`src/rtl/shift_rx_deser.sv`:
```
// shift_rx_deser: serial-to-parallel receiver, LSB first, with a single-entry
// valid/ready output register.
//
// Optional feature macro: SHIFT_RX_PARITY_EN
//   defined   - each frame is WIDTH data bits plus one even-parity bit;
//               parity_err is registered alongside out_data
//   undefined - each frame is WIDTH data bits; parity_err is tied to 0
//
// Ports:
//   clk        - clock, rising edge
//   reset      - asynchronous, active-high; clears all state
//   ser_in     - serial data bit
//   ser_valid  - ser_in is sampled on this edge when high
//   frame_clr  - synchronous; drops the partial word, bit counter to 0
//   out_data   - assembled word, bit 0 is the first bit received
//   out_valid  - out_data holds an unconsumed word
//   out_ready  - consumer accepts the word when out_valid is also high
//   parity_err - parity status of the held word
//   overflow   - sticky; a completed word was dropped (output full)
//   busy       - a partial frame is in progress
module shift_rx_deser #(
  parameter int unsigned WIDTH = 8
) (
  input  logic             clk,
  input  logic             reset,
  input  logic             ser_in,
  input  logic             ser_valid,
  input  logic             frame_clr,
  output logic [WIDTH-1:0] out_data,
  output logic             out_valid,
  input  logic             out_ready,
  output logic             parity_err,
  output logic             overflow,
  output logic             busy
);

  localparam int unsigned    CW       = $clog2(WIDTH);
  localparam logic [CW-1:0]  CNT_LAST = CW'(WIDTH - 1);

`ifdef SHIFT_RX_PARITY_EN
  typedef enum logic {S_DATA, S_PAR} state_t;
`else
  typedef enum logic {S_DATA} state_t;
`endif

  state_t           state, state_n;
  logic [WIDTH-1:0] sr, sr_n;
  logic [CW-1:0]    cnt, cnt_n;
  logic [WIDTH-1:0] commit_data;
  logic             commit;
  logic             load;
`ifdef SHIFT_RX_PARITY_EN
  logic             commit_perr;
`endif

  always_ff @(posedge clk or posedge reset) begin
    if (reset) begin
      state <= S_DATA;
      sr    <= '0;
      cnt   <= '0;
    end else begin
      state <= state_n;
      sr    <= sr_n;
      cnt   <= cnt_n;
    end
  end

  always_comb begin
    state_n     = state;
    sr_n        = sr;
    cnt_n       = cnt;
    commit      = 1'b0;
    commit_data = sr;
`ifdef SHIFT_RX_PARITY_EN
    commit_perr = 1'b0;
`endif
    if (frame_clr) begin
      // frame_clr wins over a bit strobed in the same cycle
      cnt_n   = '0;
      state_n = S_DATA;
    end else if (ser_valid) begin
      case (state)
        S_DATA: begin
          sr_n = {ser_in, sr[WIDTH-1:1]};
          if (cnt == CNT_LAST) begin
            cnt_n = '0;
`ifdef SHIFT_RX_PARITY_EN
            state_n = S_PAR;
`else
            commit      = 1'b1;
            commit_data = sr_n;
`endif
          end else begin
            cnt_n = cnt + 1'b1;
          end
        end
`ifdef SHIFT_RX_PARITY_EN
        S_PAR: begin
          // sr already holds the full word; the parity bit is not shifted in
          commit      = 1'b1;
          commit_perr = ^{sr, ser_in};
          state_n     = S_DATA;
        end
`endif
        default: ;
      endcase
    end
  end

  // A commit loads when the register is empty or is being popped this cycle,
  // so back-to-back words never bubble.
  assign load = commit && (!out_valid || out_ready);

  always_ff @(posedge clk or posedge reset) begin
    if (reset) begin
      out_data  <= '0;
      out_valid <= 1'b0;
      overflow  <= 1'b0;
    end else if (load) begin
      out_data  <= commit_data;
      out_valid <= 1'b1;
    end else begin
      if (commit) overflow <= 1'b1;
      if (out_valid && out_ready) out_valid <= 1'b0;
    end
  end

`ifdef SHIFT_RX_PARITY_EN
  always_ff @(posedge clk or posedge reset) begin
    if (reset) begin
      parity_err <= 1'b0;
    end else if (load) begin
      parity_err <= commit_perr;
    end
  end

  assign busy = (cnt != '0) || (state == S_PAR);
`else
  assign parity_err = 1'b0;
  assign busy       = (cnt != '0);
`endif

endmodule

```
`config.mk`:
```
export PLATFORM = ihp-sg13g2
export DESIGN_NAME = shift_rx_deser
export DESIGN_NICKNAME = d
export VERILOG_FILES = /design/src/rtl/shift_rx_deser.sv
export SDC_FILE = /design/constraint.sdc
export NUM_CORES = 1
export LEC_CHECK = 0
export BUFFER_PORTS_ARGS = -buffer_cell sg13g2_buf_2
export CORE_AREA = 35 35 98 101
export DETAILED_ROUTE_END_ITERATION = 8
export DIE_AREA = 0 0 133 136
export HOLD_SLACK_MARGIN = 0.02
export PLACE_DENSITY = 0.66
export SLEW_MARGIN = 10
export SYNTH_ARGS = -nofsm -noshare
export SYNTH_HDL_FRONTEND = slang
export SYNTH_SLANG_ARGS = --single-unit
```
`constraint.sdc`:
```
create_clock -name clk -period 1.08 [get_ports clk]
set_clock_uncertainty 0.1 [all_clocks]
set_input_delay 0 -clock clk [delete_from_list [all_inputs] [get_ports clk]]
set_output_delay 0 -clock clk [all_outputs]
set_load 0.01 [all_outputs]
```
==> impl_summary.md, run 1 <==
Drt
After detailed routing, the average wire length per cell comes to around 29 um. For this block, the initial DRC count from the detailed router was 5. The first-pass iteration count of the detailed router is 2. The vias per cell is 5.37.

Once detail routing completed, the nets flagged for antenna violations numbered 0. The post-route DRC violation count is 0. Across all layers, the routed design uses ~450 vias.

Summed over all layers, the routed wires come to 2420 um.

Cells and area
The share of layout cells above drive strength 1 is 0.274. The layout has 216 filler cells. The net count of the finished layout is just over 90. The relative area change from synthesis to final layout is 20.8%. 0 antenna diodes ended up in the layout.

The count of non-filler cells in the finished layout is 84.

Synth
For this run, the number of Yosys warnings is 1. The instance count of the mapped netlist is 55. The number of register bits inferred by synthesis is 20.

The number of nets handed over by synthesis was slightly above 60. The share of the synthesized area in the top cell type is 0.678. The sequential area share after synthesis is 0.678. sg13g2_dfrbpq_1 takes more of the synthesized area than any other cell. Ranked by total cell area, the synthesized netlist is headed by sg13g2_dfrbpq_1 (68%), sg13g2_mux2_1 (19%), sg13g2_nor2_1 (2.0%). In this run the mean area of a mapped cell was between 20 and 30 sq um.

The synthesized netlist contains 16 unique library cells. The cell area after synthesis is between 1000 and 1500 sq um.

Clocking
The number of CTS-inserted buffers is 5. The latest clock arrival within the worst-skew pair is around 0.19 ns. Clock tree synthesis selected as its root buffer the cell sg13g2_buf_2. The H-tree generated during clock tree synthesis spans 2 levels.

The clock net in this run drives a total of 20 sinks. The longest clock path from root to sink contains 2 buffers. The CTS tree is built. The clock-pin slew of the registers on the worst-case setup and hold paths is roughly 0.060 ns. The post-CTS setup buffer count is 0. Post-CTS repair changed the size of 0 cells. The number of hold buffers added after cts is 5.

Timing
The achievable frequency is between 0.9 and 1 GHz. The hold violation total from the final report is 0. The count of pins over their slew limit is 0. The final period demand of the worst path is 1.01 ns. The relative max-transition margin is 0.893. At the pin with the least slew margin, the transition time is 0.269 ns. Setup slack on the critical path of the routed design comes to around 0.065 ns. Setup repair after global routing left no endpoint under its margin.

The post-route fraction of the period consumed by the critical path is 0.939. The total of endpoints with negative setup slack in the final report is 0. The max-fanout violation count is 0. Setup total negative slack on the finished layout was measured at 0 ns.

Place
The placement-stage worst setup slack is between 0.1 and 0.15 ns. Detailed placement finished with a half-perimeter wire length of between 1500 and 2000 um. The count of placed standard cells including taps is 74. The count of buffers added on input and output ports is 16. The final weighted congestion of routability-driven global placement is roughly 0.48.

Setup path
Among all stages on the critical path, the largest delay is contributed by sg13g2_dlygate4sd3_1. The critical path data arrival time is just under 1 ns. The worst endpoint required time is ~1.1 ns. The maximum net fanout on the critical path is 8.

The critical path goes through dlygate4sd3_1 > buf_2 > nand3_1 > nor3_2 > buf_4 > mux2_1. STA classifies the critical path endpoint as a flip-flop. The critical path is of the in2reg type. The startpoint type of the worst setup path is a primary input. On the worst path, the slowest cell contributes a delay of around 0.35 ns. In this run the critical register-to-register path is launched from cnt[0]$_DFFE_PP0P_. The start point of the critical path is ser_valid.

Outcome
The run finished with clean final reports.

Global route
The overall track demand over capacity in global routing is 0.0201. The total congestion overflow after global routing is 0. The number of antenna violations at the first check in global routing is 0. The number of global-route vias before repair is about 550. The first global-routing pass estimated 3690 um of wire. The pin count of the biggest net entering global routing is 9.

Die
During tapcell insertion the tool placed 0 well taps. The die area is between 15,000 and 20,000 sq um. In this run the vertical extent of the chip is between 100 and 150 um. The floorplan die width is 133 um.

The boundary pin count is 18. For this configuration, the core starts out at a cell density of 0.380. The number of core rows is 16. The floorplan step defined a core boundary enclosing approximately 3800 sq um.

Power and ir drop
VDD sags by at most around 0.0046 V. Power spread over the standard cell area amounts to approximately 870 nW/um^2. The leakage component of the power is 138 nW.

Hold path
In this run the worst hold path is classified as in2async.

Run
Max-cap violations in this run came to 0.
synthesized netlist by cell type:
cell             count
sg13g2_xor2_1        2
sg13g2_nand2_1       1
sg13g2_nor2_1        4
sg13g2_nand2b_1      2
sg13g2_nor2b_1       1
sg13g2_xnor2_1       1
sg13g2_tielo         1
sg13g2_inv_1         1
sg13g2_mux2_1       15
sg13g2_or3_1         1
sg13g2_a21o_1        1
sg13g2_or2_1         1
sg13g2_buf_1         2
sg13g2_nor3_2        1
sg13g2_nand3_1       1
sg13g2_dfrbpq_1     20
routing by layer:
metal | up-vias | global-route usage | wire [um]
Metal5 | - | 0 | 0
Metal3 | 0 | 0.0358 | 1190
Metal1 | 261 | - | -
Metal4 | 0 | 0 | 0
Metal2 | 190 | 0.0456 | 1230
cells by family after synthesis:
group	synth area share
AO/OA/AOI/OAI	0.00878
XOR/XNOR	0.0301
buffers and inverters	0.0138
flip-flops	0.678
multiplexers	0.188
other	0.00502
AND/OR/NAND/NOR	0.0765
registers in the layout, indices dropped and copies added, names as in the netlist:
| signal | cells |
|---|---|
| cnt | 3 |
| out_data | 8 |
| out_valid | 1 |
| overflow | 1 |
| sr | 7 |
layout make-up:
type	instances	area, sq um	share of cell area
multi-input cells	31	439	0.251
inverters	1	5.44	0.00312
clock buffers	5	45.4	0.0260
tie cells	1	7.26	0.00415
repair buffers	26	270	0.155
flip-flops and latches	20	980	0.561
report_power, final:
part	internal (mW)	total [mW]	switching, mW
Sequential	1.13	1.18	0.0455
Clock	0.0919	0.233	0.141
Combinational	0.0772	0.114	0.0366
final timing paths:
kind | slack [ns] | cells after the start | endpoint
worst min register to register | 0.20 | 1 | overflow$_DFFE_PP0P_
worst max register to register | 0.10 | 4 | out_data[3]$_DFFE_PP0P_
max in group asynchronous | 0.59 | 3 | sr[5]$_DFFE_PP0P_
worst max-delay path | 0.07 | 6 | out_data[3]$_DFFE_PP0P_
worst min-delay path | 0.06 | 2 | sr[4]$_DFFE_PP0P_
min in group clk | 0.20 | 1 | overflow$_DFFE_PP0P_
placed cells by master (no fill, tap or decap), types with 2 or more instances in the layout:
cell type	instances
sg13g2_mux2_1	15
sg13g2_nor2_1	4
sg13g2_xor2_1	2
sg13g2_buf_2	21
sg13g2_buf_1	4
sg13g2_dlygate4sd3_1	5
sg13g2_nand2b_1	2
sg13g2_dfrbpq_1	20
worst max-delay path, delay by kind of cell:
kind / cells / cell delay (ns)
muxes: 1 / 0.17
buffers and inverters: 3 / 0.58
and+or+nand+nor: 2 / 0.23
metrics by stage:
stage | power, mW | util | cell area, sq um | hold slack, ns
after floorplan | 1.26 | - | 1450 | -0.0441
after global placement | 1.29 | 0.426 | 1620 | 0.0497
after detailed placement | 1.30 | 0.426 | 1620 | 0.0614
after CTS | 1.55 | 0.459 | 1750 | 0.0495
after global routing | 1.58 | 0.459 | 1750 | 0.0497
final | 1.53 | 0.459 | 1750 | 0.0570
(Power assumes the default switching activity.)
==> run 2, diff against run 1 <==
--- a/config.mk
+++ b/config.mk
@@ -6,11 +6,13 @@
 export NUM_CORES = 1
 export LEC_CHECK = 0
 export BUFFER_PORTS_ARGS = -buffer_cell sg13g2_buf_2
+export CELL_PAD_IN_SITES_DETAIL_PLACEMENT = 1
+export CELL_PAD_IN_SITES_GLOBAL_PLACEMENT = 1
 export CORE_AREA = 35 35 98 101
 export DETAILED_ROUTE_END_ITERATION = 8
 export DIE_AREA = 0 0 133 136
 export HOLD_SLACK_MARGIN = 0.02
-export PLACE_DENSITY = 0.66
+export PLACE_DENSITY = 0.75
 export SLEW_MARGIN = 10
 export SYNTH_ARGS = -nofsm -noshare
 export SYNTH_HDL_FRONTEND = slang
==> run 2 against run 1 <==
  * Sequential share of layout area down 0.40 points
  * Critical path depth unchanged
  * Fmax down 4.9%
  * First-iteration DRC count up 40%
  * Hold slack better by 0.13 ns
  * Count of clock-buffer cells in the layout unchanged
  * Wire length up 4.2%
  * Total power up 0.48%
  * Highest routed layer is now Metal4
  * Sequential power about the same
  * Combinational power about the same
  * Non-clock buffer count unchanged
==> impl_summary.md, run 2 (same netlist as run 1, synthesis figures left out) <==
Cells and area
The relative area change from synthesis to final layout is 21.7% (was 20.8%). The share of layout cells above drive strength 1 is 0.298 (was 0.274). The most common cell after layout, fill and taps aside is sg13g2_buf_2 (unchanged). The number of flip-flops under the largest register name is 8 (unchanged). The count of nets after finishing was 92 (unchanged). Registers with the most flip-flops: out_data (8), sr (7), cnt (3) (unchanged). The number of filler cells placed in the layout is 243 (was 216). The sequential standard cell area was 980 sq um (unchanged). The total inserted antenna cells was 0 (unchanged). Commonest cells after routing, fill and taps aside: sg13g2_buf_2 (23), sg13g2_dfrbpq_1 (20), sg13g2_mux2_1 (15) (was sg13g2_buf_2 (21), sg13g2_dfrbpq_1 (20), sg13g2_mux2_1 (15)). The area used by multi-input combinational logic came to 439 sq um (unchanged). The register with the most flip-flops is out_data (unchanged). The final design instance area without fill is 1760 sq um (was 1750 sq um).

Power and ir drop
The power after layout was 1.53 mW (about the same). The peak supply drop is 0.00288 V (was 0.00455 V). The sequential power share is 0.768 (was 0.773). The switching power was 0.229 mW (was 0.223 mW). The total power divided by cell area was 871 nW/um^2 (was 874 nW/um^2).

The logic gate share of total power was 0.077 (was 0.075). The leakage component of the power came to 132 nW (was 138 nW). The fraction of power spent switching nets is 0.149 (was 0.146). The cell internal power dissipation came to 1.30 mW (about the same). The clock share of power came to 0.156 (was 0.152).

Drt
The first-pass iteration count of the detailed router was 4 (was 2). The vias per cell came to 5.44 (was 5.37). The routed length on Metal4 is 25 um (was 0 um). The total routed wirelength is 2520 um (was 2420 um). The overall via count from detail_route was 457 (was 451). The wire length on Metal3 is 1160 um (was 1190 um).

The residual antenna-violating net count after detailed routing came to 0 (unchanged). The average detailed-routed wire length per instance is 30.0 um (was 28.8 um). The detailed router's first-iteration violation count is 7 (was 5). The post-route DRC violation count is 0 (unchanged). The Metal2 layer wirelength in the final routing is 1330 um (was 1230 um).

Global route
The total congestion overflow after global routing is 0 (unchanged). The pin count of the biggest net entering global routing is 9 (unchanged). The number of antenna violations at the first check in global routing is 0 (unchanged). The first-pass GRT wire length is 3670 um (was 3690 um). The overall track demand over capacity in global routing is 0.0199 (was 0.0201). The number of global-route vias before repair is 537 (was 552).

Timing
The aggregate negative setup slack is 0 ns (unchanged). The relative max-transition margin came to 0.894 (was 0.893). The total of endpoints with negative setup slack in the final report came to 0 (unchanged).

The hold violation total from the final report is 0 (unchanged). The worst-margin pin slew is 0.265 ns (was 0.269 ns). The post-route fraction of the period consumed by the critical path is 0.988 (was 0.939). Unrepaired setup endpoints after global routing: no (unchanged). The count of pins over their slew limit is 0 (unchanged). The final period demand of the worst path is 1.07 ns (was 1.01 ns). The achievable frequency is 0.938 GHz (was 0.986 GHz). The max-fanout violation count is 0 (unchanged).

Clocking
The post-cts repair resize count is 0 (unchanged). The post-CTS setup buffer count is 0 (unchanged). The latest clock arrival within the worst-skew pair was 0.19 ns (about the same).

The number of H-tree levels came to 2 (unchanged). The number of hold buffers added after cts is 5 (unchanged). The clock-pin slew of the registers on the worst-case setup and hold paths is 0.06 ns (about the same). The number of clock sinks seen by CTS was 20 (unchanged). The CTS tree is built (unchanged). The cell chosen for the clock root is sg13g2_buf_2 (unchanged).

The maximum clock path buffer count is 2 (unchanged). The number of CTS-inserted buffers came to 5 (unchanged).

Run
The number of max-cap violations is 0 (unchanged).

Die
The chip height was 136 um (unchanged). The number of core rows is 16 (unchanged). The die area is 18,100 sq um (unchanged). The floorplan die width was 133 um (unchanged). The total number of tap cells is 0 (unchanged). The boundary pin count was 18 (unchanged). The initial cell density of the core is 0.380 (unchanged).

The core box area is 3800 sq um (unchanged).

Setup path
The endpoint kind of the worst setup timing path was a flip-flop (unchanged). The source of the worst register-to-register timing path is cnt[0]$_DFFE_PP0P_ (unchanged). The logic depth of the worst register-to-register path is 4 (unchanged). The critical setup path kind is in2reg (unchanged). The critical path data arrival time was 1.04 ns (was 0.99 ns).

The startpoint type of the worst setup path is a primary input (unchanged). The minimum setup slack among reg-to-reg paths came to 0.03 ns (was 0.10 ns). The maximum net fanout on the critical path came to 4 (was 8). The endpoint of the lowest-slack register-to-register path is cnt[1]$_DFFE_PP0P_ (was out_data[3]$_DFFE_PP0P_).

The worst endpoint required time was 1.06 ns (was 1.05 ns).

Outcome
Run status: finished, final reports clean (unchanged).

Hold path
The worst min-delay path category is reg2reg (was in2async). The endpoint with the worst hold slack is overflow$_DFFE_PP0P_. Counting instances, the worst hold path has a depth of 1. The start point of the worst min-delay path is overflow$_DFFE_PP0P_.

Place
The final weighted congestion of routability-driven global placement is 0.487 (was 0.480). The count of buffers from port buffering came to 16 (unchanged). The cell area after placement came to 1620 sq um (about the same). The half-perimeter wire length after detailed placement came to 1960 um (was 1970 um).
run 2: changes by cell type in the layout (fill, tap and decap cells not counted):
cell / previous run / this run
sg13g2_buf_2: 21 / 23
sg13g2_dlygate4sd3_1: 5 / 6
sg13g2_buf_1: 4 / 1
run 2: cell type report:
cell class	instances	area share
clock buffers	5	0.0258
repair buffers	26	0.161
tie cells	1	0.00412
multi-input cells	31	0.249
flip-flops and latches	20	0.557
inverters	1	0.00309
run 2: stage by stage:
stage	std cells	utilization	setup slack (ns)	hold slack, ns
6_report	84	0.463	0.0133	0.190
5_1_grt	84	0.463	0.00981	0.203
4_1_cts	83	0.458	0.0281	0.0210
3_5_place_dp	73	0.425	0.0917	0.0642
3_3_place_gp	73	0.425	0.129	0.0529
2_1_floorplan	55	-	0.0268	-0.0441
run 2: power groups by stage:
stage	Combinational (mW)	Clock [mW]	Sequential (mW)
6_report	0.117	0.238	1.18
5_1_grt	0.128	0.277	1.19
3_5_place_dp	0.104	0	1.20
4_1_cts	0.118	0.247	1.18
2_1_floorplan	0.0769	0	1.18
3_3_place_gp	0.0995	0	1.20
run 2: critical path: stages:
cell and delay [ns]:
sg13g2_dlygate4sd3_1 0.34, sg13g2_buf_2 0.09, sg13g2_nand2_1 0.07, sg13g2_xor2_1 0.11, sg13g2_nor2_1 0.05, sg13g2_dlygate4sd3_1 0.37
run 2: worst max-delay path by stage:
stage	to	startpoint	slack (ns)
global placement	out_data[6]$_DFFE_PP0P_	cnt[0]$_DFFE_PP0P_	0.13
global route	out_data[0]$_DFFE_PP0P_	cnt[1]$_DFFE_PP0P_	0.01
floorplan	out_data[0]$_DFFE_PP0P_	cnt[0]$_DFFE_PP0P_	0.03
CTS	cnt[1]$_DFFE_PP0P_	ser_valid	0.03
finish	cnt[1]$_DFFE_PP0P_	ser_valid	0.01
detailed placement	out_data[7]$_DFFE_PP0P_	cnt[0]$_DFFE_PP0P_	0.09
run 2: routing by layer:
layer / GRT usage / up-vias / share of wire
Metal2: 0.0449 / 194 / 0.53
Metal1: - / 259 / -
Metal3: 0.0358 / 4 / 0.46
Metal5: 0 / - / 0
Metal4: 0 / 0 / 0.0099
